File: config.mk
export PLATFORM = ihp-sg13g2
export DESIGN_NAME = rv_bpu_flat
export DESIGN_NICKNAME = d
export VERILOG_FILES = /design/src/rtl/rv_bpu_pkg.sv /design/src/rtl/rv_bpu_if.sv /design/src/rtl/rv_bpu_btb.sv /design/src/rtl/rv_bpu.sv /design/src/flat_wrapper.sv
export SDC_FILE = /design/constraint.sdc
export NUM_CORES = 2
export LEC_CHECK = 0
export BUFFER_PORTS_ARGS = -buffer_cell sg13g2_buf_2
export CAP_MARGIN = 20
export CORE_MARGIN = 18
export CORE_UTILIZATION = 45
export CTS_CLUSTER_DIAMETER = 60
export DETAILED_ROUTE_END_ITERATION = 10
export HOLD_SLACK_MARGIN = 0.06
export PLACE_DENSITY_LB_ADDON = 0.15
export SYNTH_ARGS = -nofsm -noshare
export SYNTH_HDL_FRONTEND = slang
export SYNTH_SLANG_ARGS = --single-unit
File: constraint.sdc
create_clock -name clk -period 2.3 [get_ports clk]
set_input_delay 0.23 -clock clk [delete_from_list [all_inputs] [get_ports clk]]
set_output_delay 0.23 -clock clk [all_outputs]
set_load 0.03 [all_outputs]
File: src/rtl/rv_bpu_pkg.sv
// Shared encodings for the branch prediction unit: control-flow kinds,
// 2-bit counter states, default sizing and the saturating counter step.
package rv_bpu_pkg;

  typedef enum logic [1:0] {
    BPU_NONE = 2'b00,
    BPU_BR   = 2'b01,
    BPU_JAL  = 2'b10,
    BPU_JALR = 2'b11
  } bpu_kind_e;

  localparam logic [1:0] CTR_SNT = 2'b00;
  localparam logic [1:0] CTR_WNT = 2'b01;
  localparam logic [1:0] CTR_WT  = 2'b10;
  localparam logic [1:0] CTR_ST  = 2'b11;
  localparam logic [1:0] CTR_RST = CTR_WNT;

  localparam int XLEN_D    = 64;
  localparam int BHT_IDX_D = 6;
  localparam int BTB_IDX_D = 4;
  localparam int HIST_W_D  = 6;
  localparam int CNT_W_D   = 32;

  // Saturates at both ends; never wraps.
  function automatic logic [1:0] ctr_next(input logic [1:0] c, input logic taken);
    if (taken) return (c == CTR_ST) ? CTR_ST : c + 2'd1;
    return (c == CTR_SNT) ? CTR_SNT : c - 2'd1;
  endfunction

endpackage

File: src/rtl/rv_bpu_if.sv
// Fetch-side lookup, execute-side resolution and statistics of the branch
// predictor; master = core pipeline, slave = predictor.
interface rv_bpu_if #(
  parameter int XLEN   = 64,
  parameter int HIST_W = 6,
  parameter int CNT_W  = 32
);
  logic [XLEN-1:0]   if_pc_i;
  logic              if_pred_taken_o;
  logic [XLEN-1:0]   if_pred_target_o;
  logic [HIST_W-1:0] if_ghr_o;
  logic              ex_valid_i;
  logic [XLEN-1:0]   ex_pc_i;
  logic [1:0]        ex_kind_i;
  logic              ex_taken_i;
  logic [XLEN-1:0]   ex_target_i;
  logic              ex_pred_taken_i;
  logic [XLEN-1:0]   ex_pred_target_i;
  logic [HIST_W-1:0] ex_ghr_i;
  logic              mispredict_o;
  logic [XLEN-1:0]   redirect_pc_o;
  logic [CNT_W-1:0]  stat_br_o;
  logic [CNT_W-1:0]  stat_miss_o;

  modport master (
    output if_pc_i, ex_valid_i, ex_pc_i, ex_kind_i, ex_taken_i, ex_target_i,
           ex_pred_taken_i, ex_pred_target_i, ex_ghr_i,
    input  if_pred_taken_o, if_pred_target_o, if_ghr_o, mispredict_o,
           redirect_pc_o, stat_br_o, stat_miss_o
  );

  modport slave (
    input  if_pc_i, ex_valid_i, ex_pc_i, ex_kind_i, ex_taken_i, ex_target_i,
           ex_pred_taken_i, ex_pred_target_i, ex_ghr_i,
    output if_pred_taken_o, if_pred_target_o, if_ghr_o, mispredict_o,
           redirect_pc_o, stat_br_o, stat_miss_o
  );
endinterface

File: src/rtl/rv_bpu_btb.sv
// Direct-mapped branch target buffer: combinational read port, one write
// port; only the valid bits are cleared by reset.
module rv_bpu_btb
  import rv_bpu_pkg::*;
#(
  parameter int XLEN    = XLEN_D,
  parameter int BTB_IDX = BTB_IDX_D
) (
  input  logic                      clk,
  input  logic                      rstn,
  input  logic [BTB_IDX-1:0]        i_rd_idx,
  input  logic [XLEN-BTB_IDX-3:0]   i_rd_tag,
  output logic                      o_rd_hit,
  output logic [1:0]                o_rd_kind,
  output logic [XLEN-1:0]           o_rd_tgt,
  input  logic                      i_wr_en,
  input  logic [BTB_IDX-1:0]        i_wr_idx,
  input  logic [XLEN-BTB_IDX-3:0]   i_wr_tag,
  input  logic [1:0]                i_wr_kind,
  input  logic [XLEN-1:0]           i_wr_tgt
);
  localparam int N     = 1 << BTB_IDX;
  localparam int TAG_W = XLEN - BTB_IDX - 2;

  logic [N-1:0]     r_valid;
  logic [TAG_W-1:0] r_tag  [N];
  logic [XLEN-1:0]  r_tgt  [N];
  logic [1:0]       r_kind [N];

  always_ff @(posedge clk or negedge rstn) begin
    if (!rstn) begin
      r_valid <= '0;
    end else if (i_wr_en) begin
      r_valid[i_wr_idx] <= 1'b1;
    end
  end

  always_ff @(posedge clk) begin
    if (i_wr_en) begin
      r_tag[i_wr_idx]  <= i_wr_tag;
      r_tgt[i_wr_idx]  <= i_wr_tgt;
      r_kind[i_wr_idx] <= i_wr_kind;
    end
  end

  assign o_rd_hit  = r_valid[i_rd_idx] & (r_tag[i_rd_idx] == i_rd_tag);
  assign o_rd_kind = r_kind[i_rd_idx];
  assign o_rd_tgt  = r_tgt[i_rd_idx];

endmodule

File: src/rtl/rv_bpu.sv
// Branch prediction unit: BHT + BTB lookup at fetch, resolution/update at execute.
// Define RV_BPU_GSHARE_EN to hash the BHT index with a global history register.
module rv_bpu
  import rv_bpu_pkg::*;
#(
  parameter int XLEN    = XLEN_D,
  parameter int BHT_IDX = BHT_IDX_D,
  parameter int BTB_IDX = BTB_IDX_D,
  parameter int HIST_W  = HIST_W_D,
  parameter int CNT_W   = CNT_W_D
) (
  input  logic    clk,
  input  logic    rstn,
  rv_bpu_if.slave bus
);
  localparam int BHT_N = 1 << BHT_IDX;

  logic [1:0]         r_bht [BHT_N];
  logic [CNT_W-1:0]   r_stat_br;
  logic [CNT_W-1:0]   r_stat_miss;
  logic [BHT_IDX-1:0] w_lk_idx;
  logic [BHT_IDX-1:0] w_up_idx;
  logic               w_hit;
  logic [1:0]         w_kind;
  logic [XLEN-1:0]    w_tgt;
  logic               w_pred_taken;
  logic               w_upd;
  logic               w_is_br;
  logic               w_mis;
  logic [XLEN-1:0]    w_if_pc4;
  logic [XLEN-1:0]    w_ex_pc4;

  assign w_if_pc4 = bus.if_pc_i + XLEN'(4);
  assign w_ex_pc4 = bus.ex_pc_i + XLEN'(4);
  assign w_upd    = bus.ex_valid_i & (bus.ex_kind_i != BPU_NONE);
  assign w_is_br  = (bus.ex_kind_i == BPU_BR);

`ifdef RV_BPU_GSHARE_EN
  logic [HIST_W-1:0] r_ghr;

  assign w_lk_idx     = bus.if_pc_i[BHT_IDX+1:2] ^ BHT_IDX'(r_ghr);
  assign w_up_idx     = bus.ex_pc_i[BHT_IDX+1:2] ^ BHT_IDX'(bus.ex_ghr_i);
  assign bus.if_ghr_o = r_ghr;

  // A mispredict rebuilds history from the snapshot the resolving instr was predicted with.
  always_ff @(posedge clk or negedge rstn) begin
    if (!rstn) begin
      r_ghr <= '0;
    end else if (w_upd && w_mis) begin
      r_ghr <= HIST_W'({bus.ex_ghr_i, bus.ex_taken_i});
    end else if (w_upd && w_is_br) begin
      r_ghr <= HIST_W'({r_ghr, bus.ex_taken_i});
    end
  end
`else
  logic w_unused_ghr;

  assign w_lk_idx     = bus.if_pc_i[BHT_IDX+1:2];
  assign w_up_idx     = bus.ex_pc_i[BHT_IDX+1:2];
  assign bus.if_ghr_o = '0;
  assign w_unused_ghr = ^bus.ex_ghr_i;
`endif

  rv_bpu_btb #(.XLEN(XLEN), .BTB_IDX(BTB_IDX)) u_btb (
    .clk       (clk),
    .rstn      (rstn),
    .i_rd_idx  (bus.if_pc_i[BTB_IDX+1:2]),
    .i_rd_tag  (bus.if_pc_i[XLEN-1:BTB_IDX+2]),
    .o_rd_hit  (w_hit),
    .o_rd_kind (w_kind),
    .o_rd_tgt  (w_tgt),
    .i_wr_en   (w_upd & bus.ex_taken_i),
    .i_wr_idx  (bus.ex_pc_i[BTB_IDX+1:2]),
    .i_wr_tag  (bus.ex_pc_i[XLEN-1:BTB_IDX+2]),
    .i_wr_kind (bus.ex_kind_i),
    .i_wr_tgt  (bus.ex_target_i)
  );

  assign w_pred_taken         = w_hit & ((w_kind != BPU_BR) | r_bht[w_lk_idx][1]);
  assign bus.if_pred_taken_o  = w_pred_taken;
  assign bus.if_pred_target_o = w_pred_taken ? w_tgt : w_if_pc4;

  assign w_mis = w_upd & ((bus.ex_taken_i != bus.ex_pred_taken_i) |
                          (bus.ex_taken_i & (bus.ex_target_i != bus.ex_pred_target_i)));
  assign bus.mispredict_o  = w_mis;
  assign bus.redirect_pc_o = bus.ex_taken_i ? bus.ex_target_i : w_ex_pc4;

  always_ff @(posedge clk or negedge rstn) begin
    if (!rstn) begin
      for (int i = 0; i < BHT_N; i++) r_bht[i] <= CTR_RST;
    end else if (w_upd && w_is_br) begin
      r_bht[w_up_idx] <= ctr_next(r_bht[w_up_idx], bus.ex_taken_i);
    end
  end

  always_ff @(posedge clk or negedge rstn) begin
    if (!rstn) begin
      r_stat_br   <= '0;
      r_stat_miss <= '0;
    end else if (w_upd) begin
      r_stat_br   <= r_stat_br + CNT_W'(1);
      r_stat_miss <= r_stat_miss + CNT_W'(w_mis);
    end
  end

  assign bus.stat_br_o   = r_stat_br;
  assign bus.stat_miss_o = r_stat_miss;

endmodule
File: src/flat_wrapper.sv
// flat-port wrapper written by rule: the top's interface ports become plain ports
module rv_bpu_flat import rv_bpu_pkg::*;
#(
  parameter int XLEN    = XLEN_D,
  parameter int BHT_IDX = BHT_IDX_D,
  parameter int BTB_IDX = BTB_IDX_D,
  parameter int HIST_W  = HIST_W_D,
  parameter int CNT_W   = CNT_W_D
)
  (clk, rstn, bus_if_pc_i, bus_ex_valid_i, bus_ex_pc_i, bus_ex_kind_i, bus_ex_taken_i, bus_ex_target_i, bus_ex_pred_taken_i, bus_ex_pred_target_i, bus_ex_ghr_i, bus_if_pred_taken_o, bus_if_pred_target_o, bus_if_ghr_o, bus_mispredict_o, bus_redirect_pc_o, bus_stat_br_o, bus_stat_miss_o);
  rv_bpu_if #(.XLEN(XLEN), .HIST_W(HIST_W), .CNT_W(CNT_W)) bus_i ();
  input  logic clk;
  input  logic rstn;
  input wire logic [$bits(bus_i.if_pc_i)-1:0] bus_if_pc_i;
  input wire logic [$bits(bus_i.ex_valid_i)-1:0] bus_ex_valid_i;
  input wire logic [$bits(bus_i.ex_pc_i)-1:0] bus_ex_pc_i;
  input wire logic [$bits(bus_i.ex_kind_i)-1:0] bus_ex_kind_i;
  input wire logic [$bits(bus_i.ex_taken_i)-1:0] bus_ex_taken_i;
  input wire logic [$bits(bus_i.ex_target_i)-1:0] bus_ex_target_i;
  input wire logic [$bits(bus_i.ex_pred_taken_i)-1:0] bus_ex_pred_taken_i;
  input wire logic [$bits(bus_i.ex_pred_target_i)-1:0] bus_ex_pred_target_i;
  input wire logic [$bits(bus_i.ex_ghr_i)-1:0] bus_ex_ghr_i;
  output wire logic [$bits(bus_i.if_pred_taken_o)-1:0] bus_if_pred_taken_o;
  output wire logic [$bits(bus_i.if_pred_target_o)-1:0] bus_if_pred_target_o;
  output wire logic [$bits(bus_i.if_ghr_o)-1:0] bus_if_ghr_o;
  output wire logic [$bits(bus_i.mispredict_o)-1:0] bus_mispredict_o;
  output wire logic [$bits(bus_i.redirect_pc_o)-1:0] bus_redirect_pc_o;
  output wire logic [$bits(bus_i.stat_br_o)-1:0] bus_stat_br_o;
  output wire logic [$bits(bus_i.stat_miss_o)-1:0] bus_stat_miss_o;
  assign bus_i.if_pc_i = bus_if_pc_i;
  assign bus_i.ex_valid_i = bus_ex_valid_i;
  assign bus_i.ex_pc_i = bus_ex_pc_i;
  assign bus_i.ex_kind_i = bus_ex_kind_i;
  assign bus_i.ex_taken_i = bus_ex_taken_i;
  assign bus_i.ex_target_i = bus_ex_target_i;
  assign bus_i.ex_pred_taken_i = bus_ex_pred_taken_i;
  assign bus_i.ex_pred_target_i = bus_ex_pred_target_i;
  assign bus_i.ex_ghr_i = bus_ex_ghr_i;
  assign bus_if_pred_taken_o = bus_i.if_pred_taken_o;
  assign bus_if_pred_target_o = bus_i.if_pred_target_o;
  assign bus_if_ghr_o = bus_i.if_ghr_o;
  assign bus_mispredict_o = bus_i.mispredict_o;
  assign bus_redirect_pc_o = bus_i.redirect_pc_o;
  assign bus_stat_br_o = bus_i.stat_br_o;
  assign bus_stat_miss_o = bus_i.stat_miss_o;
  rv_bpu #(.XLEN(XLEN), .BHT_IDX(BHT_IDX), .BTB_IDX(BTB_IDX), .HIST_W(HIST_W), .CNT_W(CNT_W)) u_core (.clk(clk), .rstn(rstn), .bus(bus_i));
endmodule
File: ihp-sg13g2_excerpts/config.mk
# Excerpt of ihp-sg13g2/config.mk
# A value set with ?= is a default, which the design's own settings replace.
export DONT_USE_CELLS += \
sg13g2_lgcp_1 \
sg13g2_sighold \
sg13g2_slgcp_1 \
sg13g2_dfrbp_2
export MIN_ROUTING_LAYER    ?= Metal2
export MAX_ROUTING_LAYER    ?= Metal5
File: ihp-sg13g2_excerpts/tech.lef
# Excerpt of ihp-sg13g2/lef/sg13g2_tech.lef
LAYER Metal1
  TYPE ROUTING ;
  DIRECTION HORIZONTAL ;
  PITCH 0.42 ;
  WIDTH 0.16 ;
END Metal1
LAYER Metal2
  TYPE ROUTING ;
  DIRECTION VERTICAL ;
  PITCH 0.48 ;
  WIDTH 0.20 ;
END Metal2
LAYER Metal3
  TYPE ROUTING ;
  DIRECTION HORIZONTAL ;
  PITCH 0.42 ;
  WIDTH 0.20 ;
END Metal3
LAYER Metal4
  TYPE ROUTING ;
  DIRECTION VERTICAL ;
  PITCH 0.48 ;
  WIDTH 0.20 ;
END Metal4
LAYER Metal5
  TYPE ROUTING ;
  DIRECTION HORIZONTAL ;
  PITCH 0.42 ;
  WIDTH 0.20 ;
END Metal5
# Excerpt of ihp-sg13g2/lef/sg13g2_stdcell.lef
SITE CoreSite
  CLASS CORE ;
  SIZE 0.48 BY 3.78 ;
END CoreSite
File: ihp-sg13g2_excerpts/setRC.tcl
# Excerpt of ihp-sg13g2/setRC.tcl
# Resistance in kohm and capacitance in pF, per um of wire. Final timing uses extracted values instead.
set_layer_rc -layer Metal2 -resistance 2.53519E-03 -capacitance 1.69121E-04
set_layer_rc -layer Metal3 -resistance 1.54329E-03 -capacitance 1.82832E-04
set_layer_rc -layer Metal4 -resistance 6.31424E-04 -capacitance 1.66454E-04
set_layer_rc -layer Metal5 -resistance 6.84051E-04 -capacitance 8.57431E-05
set_wire_rc -signal -resistance 2.07259E-03 -capacitance 1.73072E-04
set_wire_rc -clock -resistance 2.48603E-03 -capacitance 1.44812E-04
File: ihp-sg13g2_excerpts/cells.lib
/* An excerpt, not the whole library; the values are those that the flow read. It holds, for a
   selection of cell families, the type with the most total area after synthesis. Some cells of the
   worst setup path after synthesis are included. Delay tables are given for some arcs of that path,
   cut to the rows and columns near its slews and loads. Where several tables fit an arc's edges,
   the slowest sets its delay; tables that set no delay on this path are left out. Everything else
   is left out. */
/* ihp-sg13g2/lib/sg13g2_stdcell_typ_1p20V_25C.lib */
library (sg13g2_stdcell_typ_1p20V_25C) {
  delay_model : table_lookup;
  capacitive_load_unit (1,pf);
  leakage_power_unit : "1pW";
  time_unit : "1ns";
  voltage_unit : "1V";
  nom_temperature : 25;
  nom_voltage : 1.2;
  operating_conditions (sg13g2_stdcell_typ_1p20V_25C) {
    process : 1;
    temperature : 25;
    voltage : 1.2;
  }
  lu_table_template (TIMING_DELAY_7x7ds1) {
    variable_1 : input_net_transition;
    variable_2 : total_output_net_capacitance;
  }
  cell (sg13g2_a22oi_1) {
    area : 10.8486;
    pin (Y) {
      direction : "output";
      function : "!((A1*A2)+(B1*B2))";
      timing () {
        related_pin : "B1";
        timing_sense : negative_unate;
        timing_type : combinational;
        when : "(A1 * !A2)";
        cell_rise (TIMING_DELAY_7x7ds1) {
          index_1 ("0.0186, 0.0966, 0.174");
          index_2 ("0.001, 0.0234");
          values ( \
            "0.0570122, 0.189285", \
            "0.0875936, 0.225227", \
            "0.108453, 0.259634" \
          );
        }
      }
    }
    pin (A1) {
      direction : "input";
      capacitance : 0.00310361;
    }
    pin (A2) {
      direction : "input";
      capacitance : 0.00309569;
    }
    pin (B1) {
      direction : "input";
      capacitance : 0.00303787;
    }
    pin (B2) {
      direction : "input";
      capacitance : 0.00301539;
    }
  }
  cell (sg13g2_buf_1) {
    area : 7.2576;
    cell_leakage_power : 110.317;
    pin (X) {
      direction : "output";
      function : "A";
    }
    pin (A) {
      direction : "input";
      capacitance : 0.00226339;
    }
  }
  cell (sg13g2_buf_4) {
    area : 14.5152;
    pin (X) {
      direction : "output";
      function : "A";
      timing () {
        related_pin : "A";
        timing_sense : positive_unate;
        timing_type : combinational;
        cell_rise (TIMING_DELAY_7x7ds1) {
          index_1 ("0.0186, 0.0966, 0.174");
          index_2 ("0.001, 0.0936, 0.156, 0.2592");
          values ( \
            "0.0708627, 0.146472, 0.190494, 0.262318", \
            "0.112562, 0.189354, 0.233147, 0.305124", \
            "0.142069, 0.221334, 0.264958, 0.336668" \
          );
        }
      }
    }
    pin (A) {
      direction : "input";
      capacitance : 0.00370215;
    }
  }
  cell (sg13g2_dfrbpq_1) {
    area : 48.9888;
    cell_leakage_power : 510.516;
    pin (Q) {
      direction : "output";
      function : "IQ";
    }
    pin (CLK) {
      direction : "input";
      capacitance : 0.00276968;
    }
    pin (D) {
      direction : "input";
      capacitance : 0.00141962;
    }
    pin (RESET_B) {
      direction : "input";
      capacitance : 0.00508666;
    }
    ff (IQ,IQN) {
      clear : "RESET_B'";
      clocked_on : "CLK";
      next_state : "D";
    }
  }
  cell (sg13g2_mux2_1) {
    area : 18.144;
    cell_leakage_power : 246.339;
    pin (X) {
      direction : "output";
      function : "(!S*A0)+(S*A1)";
      timing () {
        related_pin : "S";
        timing_sense : negative_unate;
        timing_type : combinational;
        when : "(A0 * !A1)";
        cell_fall (TIMING_DELAY_7x7ds1) {
          index_1 ("0.0186, 0.0966");
          index_2 ("0.001, 0.0234, 0.039");
          values ( \
            "0.138607, 0.204684, 0.240811", \
            "0.171992, 0.237997, 0.274246" \
          );
        }
      }
    }
    pin (A0) {
      direction : "input";
      capacitance : 0.00278055;
    }
    pin (A1) {
      direction : "input";
      capacitance : 0.00288461;
    }
    pin (S) {
      direction : "input";
      capacitance : 0.00505031;
    }
  }
  cell (sg13g2_nand2_1) {
    area : 7.2576;
    cell_leakage_power : 81.2456;
    pin (Y) {
      direction : "output";
      function : "!(A*B)";
    }
    pin (A) {
      direction : "input";
      capacitance : 0.00288593;
    }
    pin (B) {
      direction : "input";
      capacitance : 0.00297812;
    }
  }
  cell (sg13g2_nand4_1) {
    area : 10.8864;
    pin (Y) {
      direction : "output";
      function : "!(A*B*C*D)";
      timing () {
        related_pin : "D";
        timing_sense : negative_unate;
        timing_type : combinational;
        cell_fall (TIMING_DELAY_7x7ds1) {
          index_1 ("0.0966, 0.174");
          index_2 ("0.001, 0.0234");
          values ( \
            "0.108794, 0.289985", \
            "0.1265, 0.313436" \
          );
        }
      }
    }
    pin (A) {
      direction : "input";
      capacitance : 0.00287103;
    }
    pin (B) {
      direction : "input";
      capacitance : 0.00301034;
    }
    pin (C) {
      direction : "input";
      capacitance : 0.00302907;
    }
    pin (D) {
      direction : "input";
      capacitance : 0.00299934;
    }
  }
  cell (sg13g2_nor4_2) {
    area : 21.7728;
    pin (Y) {
      direction : "output";
      function : "!(A+B+C+D)";
      timing () {
        related_pin : "A";
        timing_sense : negative_unate;
        timing_type : combinational;
        cell_rise (TIMING_DELAY_7x7ds1) {
          index_1 ("0.0966, 0.174");
          index_2 ("0.001, 0.0468");
          values ( \
            "0.13666, 0.41212", \
            "0.153314, 0.431654" \
          );
        }
      }
    }
    pin (A) {
      direction : "input";
      capacitance : 0.00575888;
    }
    pin (B) {
      direction : "input";
      capacitance : 0.00571716;
    }
    pin (C) {
      direction : "input";
      capacitance : 0.00567206;
    }
    pin (D) {
      direction : "input";
      capacitance : 0.00553397;
    }
  }
  cell (sg13g2_xnor2_1) {
    area : 14.5152;
    cell_leakage_power : 194.767;
    pin (Y) {
      direction : "output";
      function : "!(A^B)";
      timing () {
        related_pin : "B";
        timing_sense : positive_unate;
        timing_type : combinational;
        when : "A";
        cell_fall (TIMING_DELAY_7x7ds1) {
          index_1 ("0.0186, 0.0966");
          index_2 ("0.001, 0.0234");
          values ( \
            "0.0719399, 0.16319", \
            "0.103958, 0.197621" \
          );
        }
      }
    }
    pin (A) {
      direction : "input";
      capacitance : 0.00562179;
    }
    pin (B) {
      direction : "input";
      capacitance : 0.00508831;
    }
  }
}
; Word-level counts from Yosys, hierarchy flattened
; Memories as Yosys holds them, arrays and structs flattened.
; Cells that the tools add are included.
[word_totals]
register_bits = 208
ramBits = 1984
inputBits = 269
out_inout_bits = 200
elab_cells = 128
memories = 3
[memory_table]
columns = name, depth, word_bits, rd, rd_ports_with_merged_regs, write_ports, line
row1 = u_core.u_btb.r_tgt, 16, 64, 1, 0, 1, rv_bpu_btb.sv:27  ; logic [XLEN-1:0] r_tgt [N];
row2 = u_core.u_btb.r_tag, 16, 58, 1, 0, 1, rv_bpu_btb.sv:26  ; logic [TAG_W-1:0] r_tag [N];
row3 = u_core.u_btb.r_kind, 16, 2, 1, 0, 1, rv_bpu_btb.sv:28  ; logic [1:0] r_kind [N];
[classes]
n_addsub = 6
n_lt_le_gt_ge = 6
n_eq_ne = 6
muxes = 24
bitwise = 11
reduce_logical = 5
[op_table]
columns = operator, count
row1 = 64-bit by 3-bit adder with 64-bit output (second input constant), 2
row2 = 128-bit bitwise mux, 1
row3 = 64-bit 2-to-1 mux, 2
row4 = 64-bit inequality test, 1
row5 = 58-bit == test, 1
row6 = 32-bit by 1-bit adder with 32-bit output, 1
row7 = 32-bit by 1-bit adder with 32-bit output (second input constant), 1
row8 = 2-bit binary-select mux with 6-bit select, 2
row9 = 2-bit 2-to-1 mux, 10
row10 = 16-bit OR, 1
row11 = 7-bit >= comparator (second input constant), 2
row12 = 6-bit NOT with 7-bit output, 2
row13 = 2-bit demux with 6-bit select, 1
row14 = 4-bit by 5-bit less-than comparator with 1-bit output (second input constant), 2
row15 = 7-bit by 1-bit less-than comparator with 1-bit output (second input constant), 1
row16 = 1-bit AND, 6
row17 = 1-bit 2-to-1 mux, 6
row18 = 1-bit binary-select mux with 4-bit select, 1
row19 = 1-bit demux with 4-bit select, 1
row20 = 4-bit by 1-bit >= comparator with 1-bit output (second input constant), 1
row21 = 1-bit logical AND, 3
row22 = 2-bit by 1-bit adder with 2-bit output (second input constant), 1
row23 = 2-bit by 1-bit == test with 1-bit output (second input constant), 1
row24 = 2-bit == test (second input constant), 1
row25 = other kinds (6), 7

; Longest topological paths before layout
[depth]
word_depth = 10
depth_mapped = 15
depth_no_buf = 9

; Modules after synthesis
; Synthesis repeated with hierarchy kept, for this count alone.
[hier_totals]
hier_cells = 7561
area_unflattened_um2 = 194765.1
[by_module_without_submodules]
columns = module, instances, cells_each, area_per_inst_um2, seq_area_each_um2
row1 = rv_bpu_btb, 1, 5703, 167828.8, 97977.6
row2 = rv_bpu, 1, 1858, 26936.3, 9405.8

; Worst setup path after synthesis
; OpenSTA, ideal clock, no wires.
[synth_timing]
path_type = input port to output port
start = in bus_if_pc_i[2]
end = out bus_if_pred_target_o[13]
t_arrival_ns = 2.247
required_time_ns = 2.070
path_slack_ns = -0.177
path_stages = 14
n_path_buf = 6
path_cell_list = buf_4 > buf_8 > buf_4 > buf_4 > mux4_1 > a22oi_1 > nand2_1 > xnor2_1 > nor4_1 > nand4_1 > nor4_2 > buf_4 > buf_4 > mux2_1
[synth_via]
elab_chain_cells = 7
word_cells_on_any_way = 16
classes_between = 1 x add/sub / 2 x eq/ne / 6 x mux / 4 x bitwise / 3 x memory
[synth_lines]
columns = element, line
row1 = "start, declared", flat_wrapper.sv:14  ; input wire logic [$bits(bus_i.if_pc_i)-1:0] bus_if_pc_i;
row2 = "parallel branches: the longest is 6 deep, another holds memory read 16 x 58 bit", n/a
row3 = 64-bit 2-to-1 mux (*), rv_bpu.sv:81  ; assign bus.if_pred_target_o = w_pred_taken ? w_tgt : w_if_pc4;
row4 = "end, declared", flat_wrapper.sv:24  ; output wire logic [$bits(bus_i.if_pred_target_o)-1:0] bus_if_pred_target_o;
; Every way passes the cells marked *. The select of a mux whose other input is x is not followed.

; Worst setup path after layout
[layout_timing]
start = in bus_if_pc_i[3]
end = out bus_if_pred_target_o[56]
; The elaborated chain is that of the path after synthesis.

; Cells and area after synthesis, for the excerpt's cell types
[synth_cells_by_type]
columns = cell_type, count, total_area_um2
row1 = dfrbpq_1, 2192, 107383.4
row2 = mux2_1, 2290, 41549.8
row3 = buf_1, 689, 5000.5
row4 = nand2_1, 295, 2141.0
row5 = xnor2_1, 141, 2046.6
row6 = buf_4, 60, 870.9
row7 = nand4_1, 77, 838.3
row8 = a22oi_1, 41, 444.8
row9 = nor4_2, 7, 152.4
row10 = other types (27), 1613, 31681.2
row11 = all cells, 7405, 192108.9

; Worst setup path after synthesis, arc by arc
; OpenSTA, ideal clock, no wires.
[synth_launch]
path_type = input port to output port
input_arrival_ns = 0.2300
[synth_arcs]
columns = cell_type, pins, edge_in_out, input_slew_ns, fanout, load_pF, arc_delay_ns, t_out_ns
row1 = buf_4, A -> X, rise -> rise, 0.0000, 4, 0.0194, 0.0759, 0.3059
row2 = buf_8, A -> X, rise -> rise, 0.0359, 10, 0.0367, 0.0783, 0.3842
row3 = buf_4, A -> X, rise -> rise, 0.0323, 10, 0.0836, 0.1459, 0.5300
row4 = buf_4, A -> X, rise -> rise, 0.0977, 10, 0.0983, 0.1931, 0.7232
row5 = mux4_1, S0 -> X, rise -> fall, 0.1122, 1, 0.0029, 0.2464, 0.9695
row6 = a22oi_1, B1 -> Y, fall -> rise, 0.0387, 1, 0.0031, 0.0774, 1.0469
row7 = nand2_1, B -> Y, rise -> fall, 0.0690, 1, 0.0051, 0.0693, 1.1162
row8 = xnor2_1, B -> Y, fall -> fall, 0.0496, 1, 0.0030, 0.0930, 1.2092
row9 = nor4_1, A -> Y, fall -> rise, 0.0433, 1, 0.0031, 0.1492, 1.3584
row10 = nand4_1, D -> Y, rise -> fall, 0.1180, 2, 0.0088, 0.1777, 1.5361
row11 = nor4_2, A -> Y, fall -> rise, 0.1429, 2, 0.0065, 0.1800, 1.7161
row12 = buf_4, A -> X, rise -> rise, 0.1262, 9, 0.0397, 0.1563, 1.8724
row13 = buf_4, A -> X, rise -> rise, 0.0594, 10, 0.0510, 0.1338, 2.0062
row14 = mux2_1, S -> X, rise -> fall, 0.0675, 1, 0.0300, 0.2409, 2.2471
[synth_capture]
t_arrival_ns = 2.2471
required_time_ns = 2.0700
path_slack_ns = -0.1771

==> qor.txt <==
Initial antenna violation count - 33
Hold_ws - 0.1734 ns
GPL Wtd Cong - 0.5694
Fillers - 20,420
Final net count - 11,910
TritonCTS Buffers - 394
Most common cell after layout, fill and taps aside - mux2_1
GRT Total Usage - 13.28%
Worst R2R Setup Slack - 0.31 ns
Max Clock Skew - 0.01343 ns
Final HPWL DP - 397.4 mm
Switching Fraction - 17.86%
Worst skew pair latency - 0.47 ns
Top_reg_cell synth - dfrbpq_1
Final min period - 3.173 ns
Placed instance area - 0.2253 mm2
Worst-margin pin slew - 0.5545 ns
Largest net degree at the start of global routing - 17
Worst Hold Endpoint - u_core.bus.stat_miss_o[0]
Worst slack at placement - -1.305 ns
Die X-Extent - 689.4 um
Final period utilization - 137.9%
Antenna Nets Post-Route - 0
Starting density of the core - 45.26%
Die ar. - 0.4753 mm2
Max Fclk - 315.2 MHz
#FFs+latches synth - 2,192
Leakage - 13,010 nW
Reg-to-Reg End - u_core.bus.stat_br_o[24]
First-pass GRT wire length - 699.1 mm
Outcome - complete, but fails checks
WL/cell - 42.92 um
CP Capture Type - primary output
CTS root buf - buf_16
Grt ovf - 0
H-tree lvl count - 6
Internal power - 93.93 mW
Design area - 0.2486 mm2
Pwr Density - 460.1 mW/mm2
Clock-pin slew on the worst setup and hold paths - 0.02 ns
CTS tree - done
Min-delay worst type - primary input to flip-flop
Vias in the first global route - 76,430
Worst hold path cell count - 5
Share of cells above drive strength 1 - 14.80%
Tap cell count - 0
Slew margin rel. - 77.89%
Clk buf depth - 4
Row count - 172
Port bufs - 456
Reg-to-reg critical path startpoint - u_core.bus.stat_br_o[0]
Violated checks - fanout limit, setup timing
Ys Warns - 1
CP Class - primary input to primary output
Footprint of the multi-input gates - 0.07758 mm2
Worst Reg-to-Reg Cells - 10
Logic pwr share - 10.5%
Critical Path Source Type - primary input
Max-fanout violation count - 3
Vias - 71,640
Syn Inst Count - 7,405
Die height - 689.4 um
Max Cap Violations - 0
Reg area - 0.1074 mm2
Sequential Power Share - 54.4%
Vias/cell - 6.077
Setup TNS - -67.08 ns
Final setup violating endpoints - 112
Core area - 0.4244 mm2
Avg Inst Size Synth - 25.94 um2
WP data required - 2.07 ns
VDD IR max - 10.09 mV
Drt first pass iters - 5
Max-slew violations - 0
Initial DRC Count - 4,274
Clock power share - 35.1%
Hold path start - bus_ex_pred_taken_i
Synth cell types - 36
Most frequent cells in the layout - mux2_1, dfrbpq_1, tiehi
DR DRC count - 0
RSZ-0062 raised after global routing - true
Psw - 20.42 mW
Sink Count - 2,192
Wirelength, routed - 506.0 mm
Arr. time, crit path - 2.94 ns
Setup ws final - -0.8727 ns
Layout Area Growth over Synthesis - 29.40%
Register area share after synthesis - 55.90%
CP max FO - 8
Final hold violation count - 0
Post-Syn Area - 0.1921 mm2
I/O pins - 469
==> what timing repair did <==
item | CTS | global route
gates cloned | 0 | 0
hold buffers | 68 | 2
setup buffers | 32 | 34
setup endpoints to repair | 112 | 116
endpoints found under the hold margin | 279 | 5
pin swaps | 47 | 47
gates resized for setup | 166 | 100
==> critical path: stages <==
cell and delay [ns]:
buf_2 0.10, buf_16 0.10, buf_8 0.10, buf_2 0.17, buf_4 0.18, mux4_1 0.15, nand2_1 0.05, nand3_1 0.15
o21ai_1 0.12, xnor2_1 0.11, buf_4 0.11, nor4_2 0.27, nand3_1 0.24, nor4_2 0.17, buf_8 0.17, buf_2 0.10
buf_8 0.10, mux2_2 0.18, buf_2 0.11
==> logic make-up (layout without fill, tap and decap cells) <==
logic type / count (synthesis) / in the layout / synth area share, %
buffers and inverters: 916 / 3305 / 3.873
xor gates and xnor gates: 272 / 272 / 2.055
other: 2 / 1998 / 0.007556
DFF: 2192 / 2192 / 55.90
muxes: 2845 / 2845 / 32.64
AOI/OAI and AO/OA: 183 / 183 / 0.9342
and+or+nand+nor: 995 / 995 / 4.597
==> stage by stage <==
stage	utilization [%]	total power, mW	std cells
6_report	58.57	114.4	11790
3_3_place_gp	53.09	73.89	11140
3_5_place_dp	53.09	74.22	11140
2_1_floorplan	-	69.38	9393
4_1_cts	58.36	114.2	11770
5_1_grt	58.56	117.1	11780
==> synth_stat cells, types with 8 or more instances <==
master | count | area [um2]
a21oi_1 | 20 | 181.4
a221oi_1 | 8 | 116.1
a22oi_1 | 41 | 444.8
and2_1 | 28 | 254.0
and3_1 | 16 | 203.2
and4_1 | 12 | 174.2
buf_1 | 689 | 5000
buf_2 | 101 | 916.3
buf_4 | 60 | 870.9
buf_8 | 14 | 330.2
dfrbpq_1 | 2192 | 107400
inv_1 | 51 | 277.6
mux2_1 | 2290 | 41550
mux4_1 | 555 | 21150
nand2_1 | 295 | 2141
nand2b_1 | 140 | 1270
nand3_1 | 135 | 1225
nand4_1 | 77 | 838.3
nor2_1 | 102 | 740.3
nor2b_1 | 42 | 381.0
nor3_1 | 44 | 399.2
nor4_1 | 42 | 457.2
o21ai_1 | 109 | 988.8
or2_1 | 35 | 317.5
xnor2_1 | 141 | 2047
xor2_1 | 131 | 1901
==> routing by layer <==
layer	track usage [%]	wire, um	vias up
Metal5	0	383	-
Metal4	0.6477	15790	31
Metal3	22.64	235000	1458
Metal2	30.54	254800	34360
Metal1	-	-	35790
==> registers in the layout, summed over array words and instances (netlist names) <==
register	cells
u_core.u_btb.r_kind	32
u_core.bus.stat_br_o	32
u_core.u_btb.r_tag	928
u_core.u_btb.r_tgt	1024
u_core.r_bht	128
u_core.bus.stat_miss_o	32
u_core.u_btb.r_valid	16
==> worst max path at each step <==
stage / start / to / cells past startpoint
after floorplan: bus_if_pc_i[2] / bus_if_pred_target_o[43] / 14
after global placement: bus_if_pc_i[2] / bus_if_pred_taken_o / 16
after detailed placement: bus_if_pc_i[2] / bus_if_pred_taken_o / 16
after CTS: u_core.u_btb.r_tag[15][50] / bus_if_pred_target_o[18] / 14
after global routing: u_core.u_btb.r_tag[4][45] / bus_if_pred_target_o[11] / 14
final: bus_if_pc_i[3] / bus_if_pred_target_o[56] / 19
==> area by class of cell <==
type / instances / share of cell area [%]
Sequential cell: 2192 / 43.20
Multi-Input combinational cell: 4295 / 31.21
Timing Repair Buffer: 2721 / 11.64
Clock buffer: 441 / 7.749
Tie cell: 1990 / 5.810
Clock inverter: 92 / 0.2642
Inverter: 51 / 0.1117
Antenna cell: 8 / 0.01752
==> power by group through the flow <==
stage / logic [mW] / clock network, mW / registers [mW]
5_1_grt: 12.9 / 41.6 / 62.6
2_1_floorplan: 7.64 / 0 / 61.7
6_report: 12.0 / 40.1 / 62.2
3_5_place_dp: 11.6 / 0 / 62.6
3_3_place_gp: 11.5 / 0 / 62.4
4_1_cts: 11.9 / 40.1 / 62.2
Power figures use the tool's default switching activity.
